## src/rtl/sync_fifo_pkg.sv

```systemverilog
// Shared size defaults for the single-clock byte FIFO.
package sync_fifo_pkg;

    localparam int unsigned DATA_WIDTH_DEF = 8;
    localparam int unsigned BUF_WIDTH_DEF  = 3;
    localparam int unsigned DEPTH_DEF      = 2 ** BUF_WIDTH_DEF;

endpackage

```

## src/rtl/sync_fifo_mem.sv

```systemverilog
// FIFO storage: register array with one write port and a registered read port.
module sync_fifo_mem
    import sync_fifo_pkg::*;
#(
    parameter int unsigned DATA_WIDTH = DATA_WIDTH_DEF,
    parameter int unsigned ADDR_WIDTH = BUF_WIDTH_DEF
) (
    input  logic                  clk,
    input  logic                  rst_n,
    input  logic                  we,
    input  logic [ADDR_WIDTH-1:0] waddr,
    input  logic [DATA_WIDTH-1:0] wdata,
    input  logic                  re,
    input  logic [ADDR_WIDTH-1:0] raddr,
    output logic [DATA_WIDTH-1:0] rdata
);

    localparam int unsigned DEPTH = 2 ** ADDR_WIDTH;

    logic [DATA_WIDTH-1:0] mem [DEPTH];

    // Storage is deliberately left out of reset.
    always_ff @(posedge clk) begin
        if (we) begin
            mem[waddr] <= wdata;
        end
    end

    always_ff @(posedge clk or negedge rst_n) begin
        if (!rst_n) begin
            rdata <= '0;
        end else if (re) begin
            rdata <= mem[raddr];
        end
    end

endmodule

```

## src/rtl/sync_fifo.sv

```systemverilog
// Single-clock FIFO: pointers, occupancy counter and flags around sync_fifo_mem.
module sync_fifo
    import sync_fifo_pkg::*;
#(
    parameter int unsigned DATA_WIDTH = DATA_WIDTH_DEF,
    parameter int unsigned BUF_WIDTH  = BUF_WIDTH_DEF
) (
    input  logic                  clk,
    input  logic                  rst,
    input  logic [DATA_WIDTH-1:0] buf_in,
    input  logic                  wr_en,
    input  logic                  rd_en,
    output logic [DATA_WIDTH-1:0] buf_out,
    output logic                  buf_empty,
    output logic                  buf_full,
    output logic [BUF_WIDTH:0]    fifo_counter
);

    localparam int unsigned DEPTH = 2 ** BUF_WIDTH;
    localparam int unsigned CNT_W = BUF_WIDTH + 1;
    localparam logic [CNT_W-1:0] FULL_CNT = CNT_W'(DEPTH);

    logic [BUF_WIDTH-1:0] wr_ptr;
    logic [BUF_WIDTH-1:0] rd_ptr;
    logic                 wr_ok;
    logic                 rd_ok;

    assign buf_empty = (fifo_counter == '0);
    assign buf_full  = (fifo_counter == FULL_CNT);
    assign wr_ok     = wr_en && !buf_full;
    assign rd_ok     = rd_en && !buf_empty;

    // Pointers wrap naturally at BUF_WIDTH bits.
    always_ff @(posedge clk or negedge rst) begin
        if (!rst) begin
            wr_ptr <= '0;
            rd_ptr <= '0;
        end else begin
            if (wr_ok) begin
                wr_ptr <= wr_ptr + BUF_WIDTH'(1);
            end
            if (rd_ok) begin
                rd_ptr <= rd_ptr + BUF_WIDTH'(1);
            end
        end
    end

    always_ff @(posedge clk or negedge rst) begin
        if (!rst) begin
            fifo_counter <= '0;
        end else begin
            case ({wr_ok, rd_ok})
                2'b10:   fifo_counter <= fifo_counter + CNT_W'(1);
                2'b01:   fifo_counter <= fifo_counter - CNT_W'(1);
                default: fifo_counter <= fifo_counter;
            endcase
        end
    end

    sync_fifo_mem #(
        .DATA_WIDTH (DATA_WIDTH),
        .ADDR_WIDTH (BUF_WIDTH)
    ) u_mem (
        .clk   (clk),
        .rst_n (rst),
        .we    (wr_ok),
        .waddr (wr_ptr),
        .wdata (buf_in),
        .re    (rd_ok),
        .raddr (rd_ptr),
        .rdata (buf_out)
    );

endmodule

```

## config.mk

```make
export PLATFORM = ihp-sg13g2
export DESIGN_NAME = sync_fifo
export DESIGN_NICKNAME = d
export VERILOG_FILES = /design/src/rtl/sync_fifo_pkg.sv /design/src/rtl/sync_fifo_mem.sv /design/src/rtl/sync_fifo.sv
export SDC_FILE = /design/constraint.sdc
export NUM_CORES = 1
export LEC_CHECK = 0
export CAP_MARGIN = 20
export CELL_PAD_IN_SITES_DETAIL_PLACEMENT = 0
export CELL_PAD_IN_SITES_GLOBAL_PLACEMENT = 2
export CORE_MARGIN = 25
export CORE_UTILIZATION = 47
export CTS_BUF_LIST = sg13g2_buf_4
export DETAILED_ROUTE_END_ITERATION = 16
export DONT_BUFFER_PORTS = 1
export PLACE_DENSITY = 0.91
export SETUP_SLACK_MARGIN = 0.1
export SKIP_LAST_GASP = 1
export SYNTH_ARGS = -nofsm -noshare
export SYNTH_HDL_FRONTEND = slang
export SYNTH_SLANG_ARGS = --single-unit
export TNS_END_PERCENT = 1
```

## constraint.sdc

```tcl
create_clock -name clk -period 1.46 [get_ports clk]
set_clock_uncertainty 0.2 [all_clocks]
set_input_delay 0.292 -clock clk [delete_from_list [all_inputs] [get_ports clk]]
set_output_delay 0.292 -clock clk [all_outputs]
set_load 0.02 [all_outputs]
```

==> qor.txt, run 1 <==
H-tree Lvls -> 4
min cycle time layout -> 1.35 ns
Synth Cell Area -> 0.00713 mm²
HP Class -> in -> reg
PwrDens -> 1050 mW/mm²
Worst-Margin Slew -> 0.240 ns
Die Y -> 173 µm
status -> finished with violations
via-per-instance ratio -> 5.72
P_leak -> 0.462 µW
max-slew violations -> 0
Max rail drop VDD -> 12200 µV
Seq cells post-synth -> 82
max-fanout violation count -> 1
clock buffer depth -> 2
cell count after synthesis -> 314
relative slew slack -> 0.904
Max Clk Rate -> 743 MHz
required time worst endpoint -> 0.97 ns
Clk pin slew, worst setup/hold paths -> 0.05 ns
Non-Filler Instances -> 441
final wirelength -> 11000 µm
failing checks -> fanout limit
Area Overhead vs Synth -> 14.3%
ANT nets after route -> 0
fraction of layout cells with a size suffix above 1 -> 0.0839
die area -> 0.0300 mm²
Die W -> 173 µm
WHS -> 0.0339 ns
critical path class -> reg -> out
Port Buffers -> 0
WL/cell -> 25.0 µm
CP Max Fanout -> 3
setup TNS -> 0 ns
CTS Buf Count -> 17
global route overflow -> 0
Worst EP arrival -> 0.85 ns
Setup crit end kind -> output port
RSZ-0062 raised after global routing -> yes
CTS tree -> built
share of the yosys chip area belonging to registers -> 0.564
Clock Latency Late Sink -> 0.29 ns
core region area -> 0.0148 mm²
synth unique cells -> 28
initial antenna violation count -> 0
final hold viol count -> 0
Syn Area/Cell -> 22.7 µm²
Synth Flop Type -> dfrbpq_1
Total Nets Final -> 441
Routability Congestion -> 0.475
Tot Pwr -> 8520 µW
Setup crit start kind -> register
initial DRC count -> 57
DR pass1 iterations -> 4
HPWL after detailed placement -> 7980 µm
largest net degree at the start of global routing -> 19
yosys warns -> 1
Inst Count DP -> 392
vias in the first global route -> 2655
CTS root buf -> buf_4
Initial Util -> 0.481
max_cap viols -> 0
# diodes -> 0
Tapcells -> 0
setup violators final -> 0
Core Rows -> 32
IO Pins -> 26
first-pass GRT wire length -> 17200 µm
Tcrit/Tclk final -> 0.922
TritonCTS sink count -> 82
total number of vias -> 2521
GRT Total Usage -> 0.0512
drc violations -> 0
## timing repair
item / CTS / global route
endpoints found under the setup margin: 20 / 51
hold buffers: 11 / 2
endpoints found under the hold margin: 84 / 2
gates cloned: 0 / 0
setup buffers: 1 / 1
resized for setup: 2 / 8
pin swaps: 1 / 2
## critical path: stages, from the launching register on
cell,delay [ns]
dfrbpq_2,0.20
buf_8,0.08
nor4_2,0.14
buf_2,0.14
## per-layer routing
metal	vias up	wire length (µm)	GRT usage
Metal5	-	0	0
Metal3	27	5230	0.0856
Metal2	1143	5680	0.123
Metal4	0	120	0
Metal1	1351	-	-
## kinds of logic (layout without fill, tap and decap cells)
family	Yosys count	after routing	synth area share
and+or+nand+nor	78	78	0.102
buffers and inverters	27	91	0.0517
AOI/OAI and AO/OA	47	47	0.0614
xor gates and xnor gates	7	7	0.0143
other	1	64	0.00102
DFF	82	82	0.564
muxes	72	72	0.206
## cells in the mapped netlist, drive strengths merged (4+ instances only)
cell type  number  area [µm²]
mux4            8         305
nand3           5        45.4
buf            24         352
mux2           64        1160
nand2b         36         327
dfrbpq         82        4020
o21ai          45         408
nor2b           6        54.4
xnor2           5        72.6
nand2          10        72.6
and2            4        36.3
nor3            6        61.7
## power by group
group / total, µW / internal [µW] / switching, µW
Combinational: 2480 / 1440 / 1050
Sequential: 5060 / 4570 / 488
Clock: 977 / 453 / 523
## stage by stage
| step | util | area [µm²] | setup WS, ns |
|---|---|---|---|
| 6_report | 0.550 | 8140 | 0.114 |
| 5_1_grt | 0.550 | 8140 | 0.0289 |
| 3_3_place_gp | 0.510 | 7550 | 0.0747 |
| 4_1_cts | 0.544 | 8060 | 0.0415 |
| 2_1_floorplan | - | 7580 | 0.121 |
| 3_5_place_dp | 0.510 | 7550 | 0.0237 |
## cell type report
| class | instances | area [µm²] |
|---|---|---|
| fill | 799 | 6660 |
| multi-input combinational | 204 | 2730 |
| sequential | 82 | 4020 |
| inverter | 3 | 16.3 |
| clock buffer | 17 | 247 |
| timing repair buffer | 57 | 586 |
| clock inverter | 14 | 76.2 |
| tie | 64 | 464 |
## worst paths after layout
path / from / to / slack, ns / depth (start not counted)
hold reg to reg: u_mem.mem[7][5] / u_mem.mem[7][5] / 0.12 / 1
min in group asynchronous: rst / u_mem.rdata[2] / 0.51 / 2
setup / recovery: fifo_counter[0] / buf_empty / 0.11 / 3
hold / removal: rd_en / u_mem.rdata[5] / 0.03 / 3
max in group asynchronous: rst / wr_ptr[0] / 0.26 / 3
setup reg to reg: fifo_counter[2] / u_mem.mem[0][5] / 0.14 / 6
## registers in the layout, indices dropped and copies added, names as in the netlist
register and count:
rd_ptr 3, u_mem.mem 64, u_mem.rdata 8, wr_ptr 3, fifo_counter 4
## cell usage in the layout, fill, tap and decap left out, drive strengths merged
cell type,instances
a21oi,1
inv,17
nand2,10
nand4,1
nand3b,2
tiehi,64
mux4,8
nor2b,6
xor2,2
nand3,5
nor4,1
nor3,6
and3,3
dlygate4sd3,13
nor2,3
o21ai,45
dfrbpq,82
xnor2,5
nand2b,36
buf,61
and4,1
mux2,64
and2,4
a221oi,1
Note: power is estimated with default switching activity, not from simulation.
==> run 2, diff against run 1 <==
--- a/config.mk
+++ b/config.mk
@@ -15,2 +15,3 @@
 export DONT_BUFFER_PORTS = 1
+export GPL_TIMING_DRIVEN = 0
 export PLACE_DENSITY = 0.91
--- a/constraint.sdc
+++ b/constraint.sdc
@@ -4,2 +4,2 @@
 set_output_delay 0.292 -clock clk [all_outputs]
-set_load 0.02 [all_outputs]
+set_load 0.05 [all_outputs]
==> qor.txt, run 2 (same netlist as run 1, synthesis figures left out) <==
final wirelength -> 12500 µm (+13%)
most frequent cells in the layout -> dfrbpq_1 (78), mux2_1 (64), tiehi (64), o21ai_1 (45), nand2b_1 (36)
# diodes -> 0 (unchanged)
Top reg by flops -> u_mem.mem
WL/cell -> 28.3 µm (+13%)
Worst-Margin Slew -> 0.564 ns (+0.323 ns)
GR Util Metal4 -> 0 (unchanged)
post-place instance area -> 0.00774 mm² (+2.6%)
CTS root buf -> buf_4
max-slew violations -> 0 (unchanged)
Routability Congestion -> 0.483 (+1.7%)
largest net degree at the start of global routing -> 19 (unchanged)
routed wl Metal3 -> 5790 µm (+11%)
Metal3 usage -> 0.0943 (+0.00874)
DR pass1 iterations -> 4 (unchanged)
CP Max Fanout -> 8 (+5)
die area -> 0.0300 mm² (unchanged)
IO Pins -> 26 (unchanged)
required time worst endpoint -> 1.42 ns (+0.45 ns)
fill count -> 761 (-4.8%)
WL Metal4 -> 111 µm (-7.5%)
H-tree Lvls -> 4 (unchanged)
Clock Latency Late Sink -> 0.29 ns (about the same)
total number of vias -> 2464 (-2.3%)
status -> finished with violations
initial antenna violation count -> 0 (unchanged)
max-fanout violation count -> 1 (unchanged)
setup ws final -> -0.284 ns (-0.399 ns)
initial DRC count -> 99 (+74%)
wire length on Metal2 -> 6600 µm (+16%)
Tot Pwr -> 9040 µW (+6.1%)
fraction of layout cells with a size suffix above 1 -> 0.118 (+0.0337)
Tcrit/Tclk final -> 1.19 (+0.273)
Max rail drop VDD -> 8240 µV (-32%)
Initial Util -> 0.481 (unchanged)
core region area -> 0.0148 mm² (unchanged)
CTS Buf Count -> 17 (unchanged)
design area -> 0.00841 mm² (+3.3%)
vias in the first global route -> 2680 (+0.94%)
global route overflow -> 0 (unchanged)
CTS tree -> built
Worst EP arrival -> 1.71 ns (+0.86 ns)
most common cell after layout, fill and taps aside -> dfrbpq_1
P_leak -> 0.457 µW (-1.1%)
Area Overhead vs Synth -> 18.0%
failing checks -> fanout limit, setup timing
Max Clk Rate -> 573 MHz (-23%)
Hold Path Stages -> 4 (+1)
top flop regs -> u_mem.mem x64, u_mem.rdata x8, fifo_counter x4
HPWL after detailed placement -> 8760 µm (+9.8%)
Tapcells -> 0 (unchanged)
Clk pin slew, worst setup/hold paths -> 0.05 ns (about the same)
GRT busiest layer -> Metal2
ANT nets after route -> 0 (unchanged)
clock buffer depth -> 2 (unchanged)
RSZ-0062 raised after global routing -> yes
critical path class -> reg -> reg
HP Class -> in -> reg
Total Nets Final -> 442 (+0.23%)
min cycle time layout -> 1.74 ns (+0.399 ns)
setup violators final -> 78 (+78)
PwrDens -> 1070 mW/mm² (+2.7%)
Die W -> 173 µm (unchanged)
Metal2 global-route usage -> 0.140 (+0.0165)
Die Y -> 173 µm (unchanged)
max_cap viols -> 0 (unchanged)
via-per-instance ratio -> 5.57 (-2.5%)
Setup crit end kind -> register
Port Buffers -> 0 (unchanged)
Finished Core Util -> 0.568 (+0.0180)
final hold viol count -> 0 (unchanged)
first-pass GRT wire length -> 19100 µm (+11%)
max reg flops -> 64 (unchanged)
TritonCTS sink count -> 82 (unchanged)
Core Rows -> 32 (unchanged)
GRT Total Usage -> 0.0573 (+0.00609)
drc violations -> 0 (unchanged)
Setup crit start kind -> register
relative slew slack -> 0.775 (-0.129)
Reg2Reg Depth -> 9 (+3)
-- run 2: cell count changes in the layout (fill, tap and decap cells not counted), sizes merged --
| cell | before | now |
|---|---|---|
| buf | 61 | 63 |
| dlygate4sd3 | 13 | 12 |
-- run 2: per-layer routing --
metal | vias to the layer above | share of wire
Metal1 | 1359 | -
Metal2 | 1080 | 0.53
Metal4 | 0 | 0.0089
Metal5 | - | 0
Metal3 | 25 | 0.46
-- run 2: repair_timing --
item | CTS | global route
endpoints found under the hold margin | 84 | 3
hold buffers | 10 | 2
setup buffers | 4 | 1
pin swaps | 1 | 2
setup endpoints to repair | 81 | 89
gates resized for setup | 11 | 4
-- run 2: path summary, 6_finish.rpt --
check,to,start,slack (ns)
min reg2reg,u_mem.mem[3][6],u_mem.mem[3][6],0.12
max in group asynchronous,u_mem.rdata[0],rst,0.08
min,fifo_counter[2],rd_en,0.03
max reg2reg,u_mem.rdata[2],fifo_counter[2],-0.28
min in group asynchronous,u_mem.rdata[6],rst,0.39
max,u_mem.rdata[2],fifo_counter[2],-0.28
-- run 2: area by class of cell --
cell class / count / area (µm²) / area share
clock inverters: 14 / 76.2 / 0.00906
multi-input cells: 204 / 2740 / 0.326
inverters: 3 / 16.3 / 0.00194
plain buffers: 24 / 401 / 0.0477
clock buffers: 17 / 247 / 0.0293
tie cells: 64 / 464 / 0.0552
flip-flops and latches: 82 / 4020 / 0.479
repair buffers: 34 / 443 / 0.0526
-- run 2: where the power goes --
group	total [µW]	switching [µW]	internal, µW
sequential	5250	663	4580
combinational	2820	1200	1630
clock	972	518	453
total	9040	2380	6660
-- run 2: stage by stage --
step	hold WS (ns)	TNS, ns	setup WS (ns)	cells
2_1_floorplan	0.0887	-0.638	-0.0938	377
3_3_place_gp	0.105	-2.17	-0.223	377
3_5_place_dp	0.107	-20.04	-0.693	392
4_1_cts	0.0123	-16.22	-0.311	437
5_1_grt	0.00649	-19.47	-0.366	442
6_report	0.0321	-12.18	-0.284	442
-- run 2: worst max-delay path, cell delays in order (launching register included) --
cell and delay [ns]:
dfrbpq_2 0.27, buf_16 0.11, nor4_2 0.48, nand2b_1 0.20, buf_8 0.09, buf_16 0.07
buf_16 0.06, buf_16 0.06, nand2_2 0.04, o21ai_1 0.04
==> run 3, diff against run 2 <==
Settings changed: BUFFER_PORTS_ARGS set to -buffer_cell sg13g2_buf_4, CORE_UTILIZATION 47 to 45, DONT_BUFFER_PORTS 1 to not set.
==> qor.txt, run 3 (same netlist as run 1, synthesis figures left out) <==
failing checks -> fanout limit, setup timing
Area Overhead vs Synth -> 23.4%
most common cell after layout, fill and taps aside -> dfrbpq_1
via-per-instance ratio -> 5.61 (+0.69%)
# diodes -> 0 (unchanged)
max-slew violations -> 0 (unchanged)
min cycle time layout -> 1.48 ns (-0.263 ns)
max reg flops -> 64 (unchanged)
die area -> 0.0309 mm² (+3.1%)
wire length on Metal2 -> 6730 µm (+2.0%)
most frequent cells in the layout -> dfrbpq_1 (79), mux2_1 (64), tiehi (64), buf_4 (47), o21ai_1 (45)
Die Y -> 176 µm (+1.6%)
Total Nets Final -> 465 (+5.2%)
design area -> 0.00879 mm² (+4.6%)
vias in the first global route -> 2788 (+4.0%)
fraction of layout cells with a size suffix above 1 -> 0.168 (+0.0501)
Setup crit end kind -> register
Non-Filler Instances -> 465 (+5.2%)
clock buffer depth -> 2 (unchanged)
Worst EP arrival -> 1.45 ns (-0.26 ns)
PwrDens -> 1070 mW/mm² (-0.92%)
RSZ-0062 raised after global routing -> yes
Routability Congestion -> 0.504 (+4.3%)
final wirelength -> 13000 µm (+3.8%)
required time worst endpoint -> 1.43 ns (about the same)
Inst Count DP -> 420 (+7.1%)
core region area -> 0.0152 mm² (+2.4%)
critical path class -> reg -> reg
Setup crit start kind -> register
Seq. cell area -> 0.00402 mm² (about the same)
IO Pins -> 26 (unchanged)
Hold Crit Start -> u_mem.rdata[1]
global route overflow -> 0 (unchanged)
GRT Total Usage -> 0.0595 (+0.00226)
Top reg by flops -> u_mem.mem
initial DRC count -> 111 (+12%)
total number of vias -> 2610 (+5.9%)
TritonCTS sink count -> 82 (unchanged)
HPWL after detailed placement -> 9200 µm (+5.0%)
initial antenna violation count -> 0 (unchanged)
drc violations -> 0 (unchanged)
largest net degree at the start of global routing -> 17 (-2)
reg-to-reg startpoint -> rd_ptr[0]
CTS Buf Count -> 17 (unchanged)
Crit. Startpoint -> rd_ptr[0]
Die W -> 176 µm (+1.6%)
routed wl Metal3 -> 6120 µm (+5.8%)
WHS -> 0.0892 ns (+0.0571 ns)
Tapcells -> 0 (unchanged)
flop-to-flop setup slack -> -0.02 ns (+0.26 ns)
Max Clk Rate -> 675 MHz (+18%)
setup violators final -> 16 (-79%)
CTS root buf -> buf_4
post-place instance area -> 0.00813 mm² (+5.0%)
max_cap viols -> 0 (unchanged)
Clk pin slew, worst setup/hold paths -> 0.05 ns (about the same)
Tcrit/Tclk final -> 1.01 (-0.180)
ANT nets after route -> 0 (unchanged)
P_leak -> 0.461 µW (+0.94%)
setup ws final -> -0.0212 ns (+0.263 ns)
Finished Core Util -> 0.580 (+0.0122)
Initial Util -> 0.470 (-0.0111)
CTS tree -> built
H-tree Lvls -> 4 (unchanged)
Core Rows -> 32 (unchanged)
footprint of the multi-input gates -> 0.00274 mm² (unchanged)
DR pass1 iterations -> 4 (unchanged)
HP Class -> reg -> reg
top flop regs -> u_mem.mem x64, u_mem.rdata x8, fifo_counter x4
Worst-Margin Slew -> 0.295 ns (-0.268 ns)
fill count -> 783 (+2.9%)
Max rail drop VDD -> 9350 µV (+13%)
WL Metal4 -> 122 µm (+9.9%)
max-fanout violation count -> 1 (unchanged)
status -> finished with violations
Clock Latency Late Sink -> 0.29 ns (about the same)
Port Buffers -> 25 (+25)
relative slew slack -> 0.882 (+0.107)
WL/cell -> 27.9 µm (-1.3%)
final hold viol count -> 0 (unchanged)
CP Max Fanout -> 8 (unchanged)
first-pass GRT wire length -> 20100 µm (+5.2%)
run 3: changes by cell type in the layout (fill, tap and decap cells not counted), sizes merged:
cell and delta:
buf +26, dlygate4sd3 -3
run 3: layout make-up:
| cell class | count | area share |
|---|---|---|
| flip-flops and latches | 82 | 0.457 |
| multi-input cells | 204 | 0.311 |
| repair buffers | 57 | 0.0910 |
| tie cells | 64 | 0.0528 |
| plain buffers | 24 | 0.0487 |
| clock buffers | 17 | 0.0281 |
| clock inverters | 14 | 0.00867 |
| inverters | 3 | 0.00186 |
run 3: stage by stage:
stage / TNS [ns] / setup WS [ns] / power, µW
global placement: 0 / 0.0917 / 8030
global route: -4.28 / -0.112 / 9850
CTS: -0.400 / -0.0387 / 9370
finish: -0.116 / -0.0212 / 9360
detailed placement: -11.14 / -0.283 / 8230
floorplan: -0.638 / -0.0938 / 7260
run 3: what timing repair did:
action | in CTS | in global routing
hold endpoints to repair | 4 | 35
setup buffers | 5 | 0
resized for setup | 23 | 4
pin swaps | 2 | 2
cloned | 0 | 0
hold buffers | 2 | 7
setup endpoints to repair | 80 | 85
run 3: critical path, cell delays in order, from the launching register on:
cell and delay, ns:
dfrbpq_1 0.18, buf_2 0.08, buf_4 0.10, buf_4 0.12, buf_2 0.11, buf_4 0.13
o21ai_1 0.10, mux4_1 0.23, o21ai_1 0.09
run 3: final timing paths:
| path | cells after the start | end |
|---|---|---|
| max | 8 | u_mem.rdata[5] |
| min | 2 | u_mem.rdata[1] |
| max reg2reg | 8 | u_mem.rdata[5] |
| min reg2reg | 2 | u_mem.rdata[1] |
| max in group asynchronous | 4 | fifo_counter[2] |
| min in group asynchronous | 2 | u_mem.rdata[5] |
run 3: power by group:
group | switching, µW | internal, µW
clock network | 539 | 454
logic | 1540 | 1870
registers | 388 | 4580
total | 2460 | 6900
run 3: routing by layer:
layer,part of all wire,track usage,up-vias
Metal1,-,-,1406
Metal2,0.52,0.144,1183
Metal4,0.0094,0,0
Metal5,0,0,-
Metal3,0.47,0.0987,21
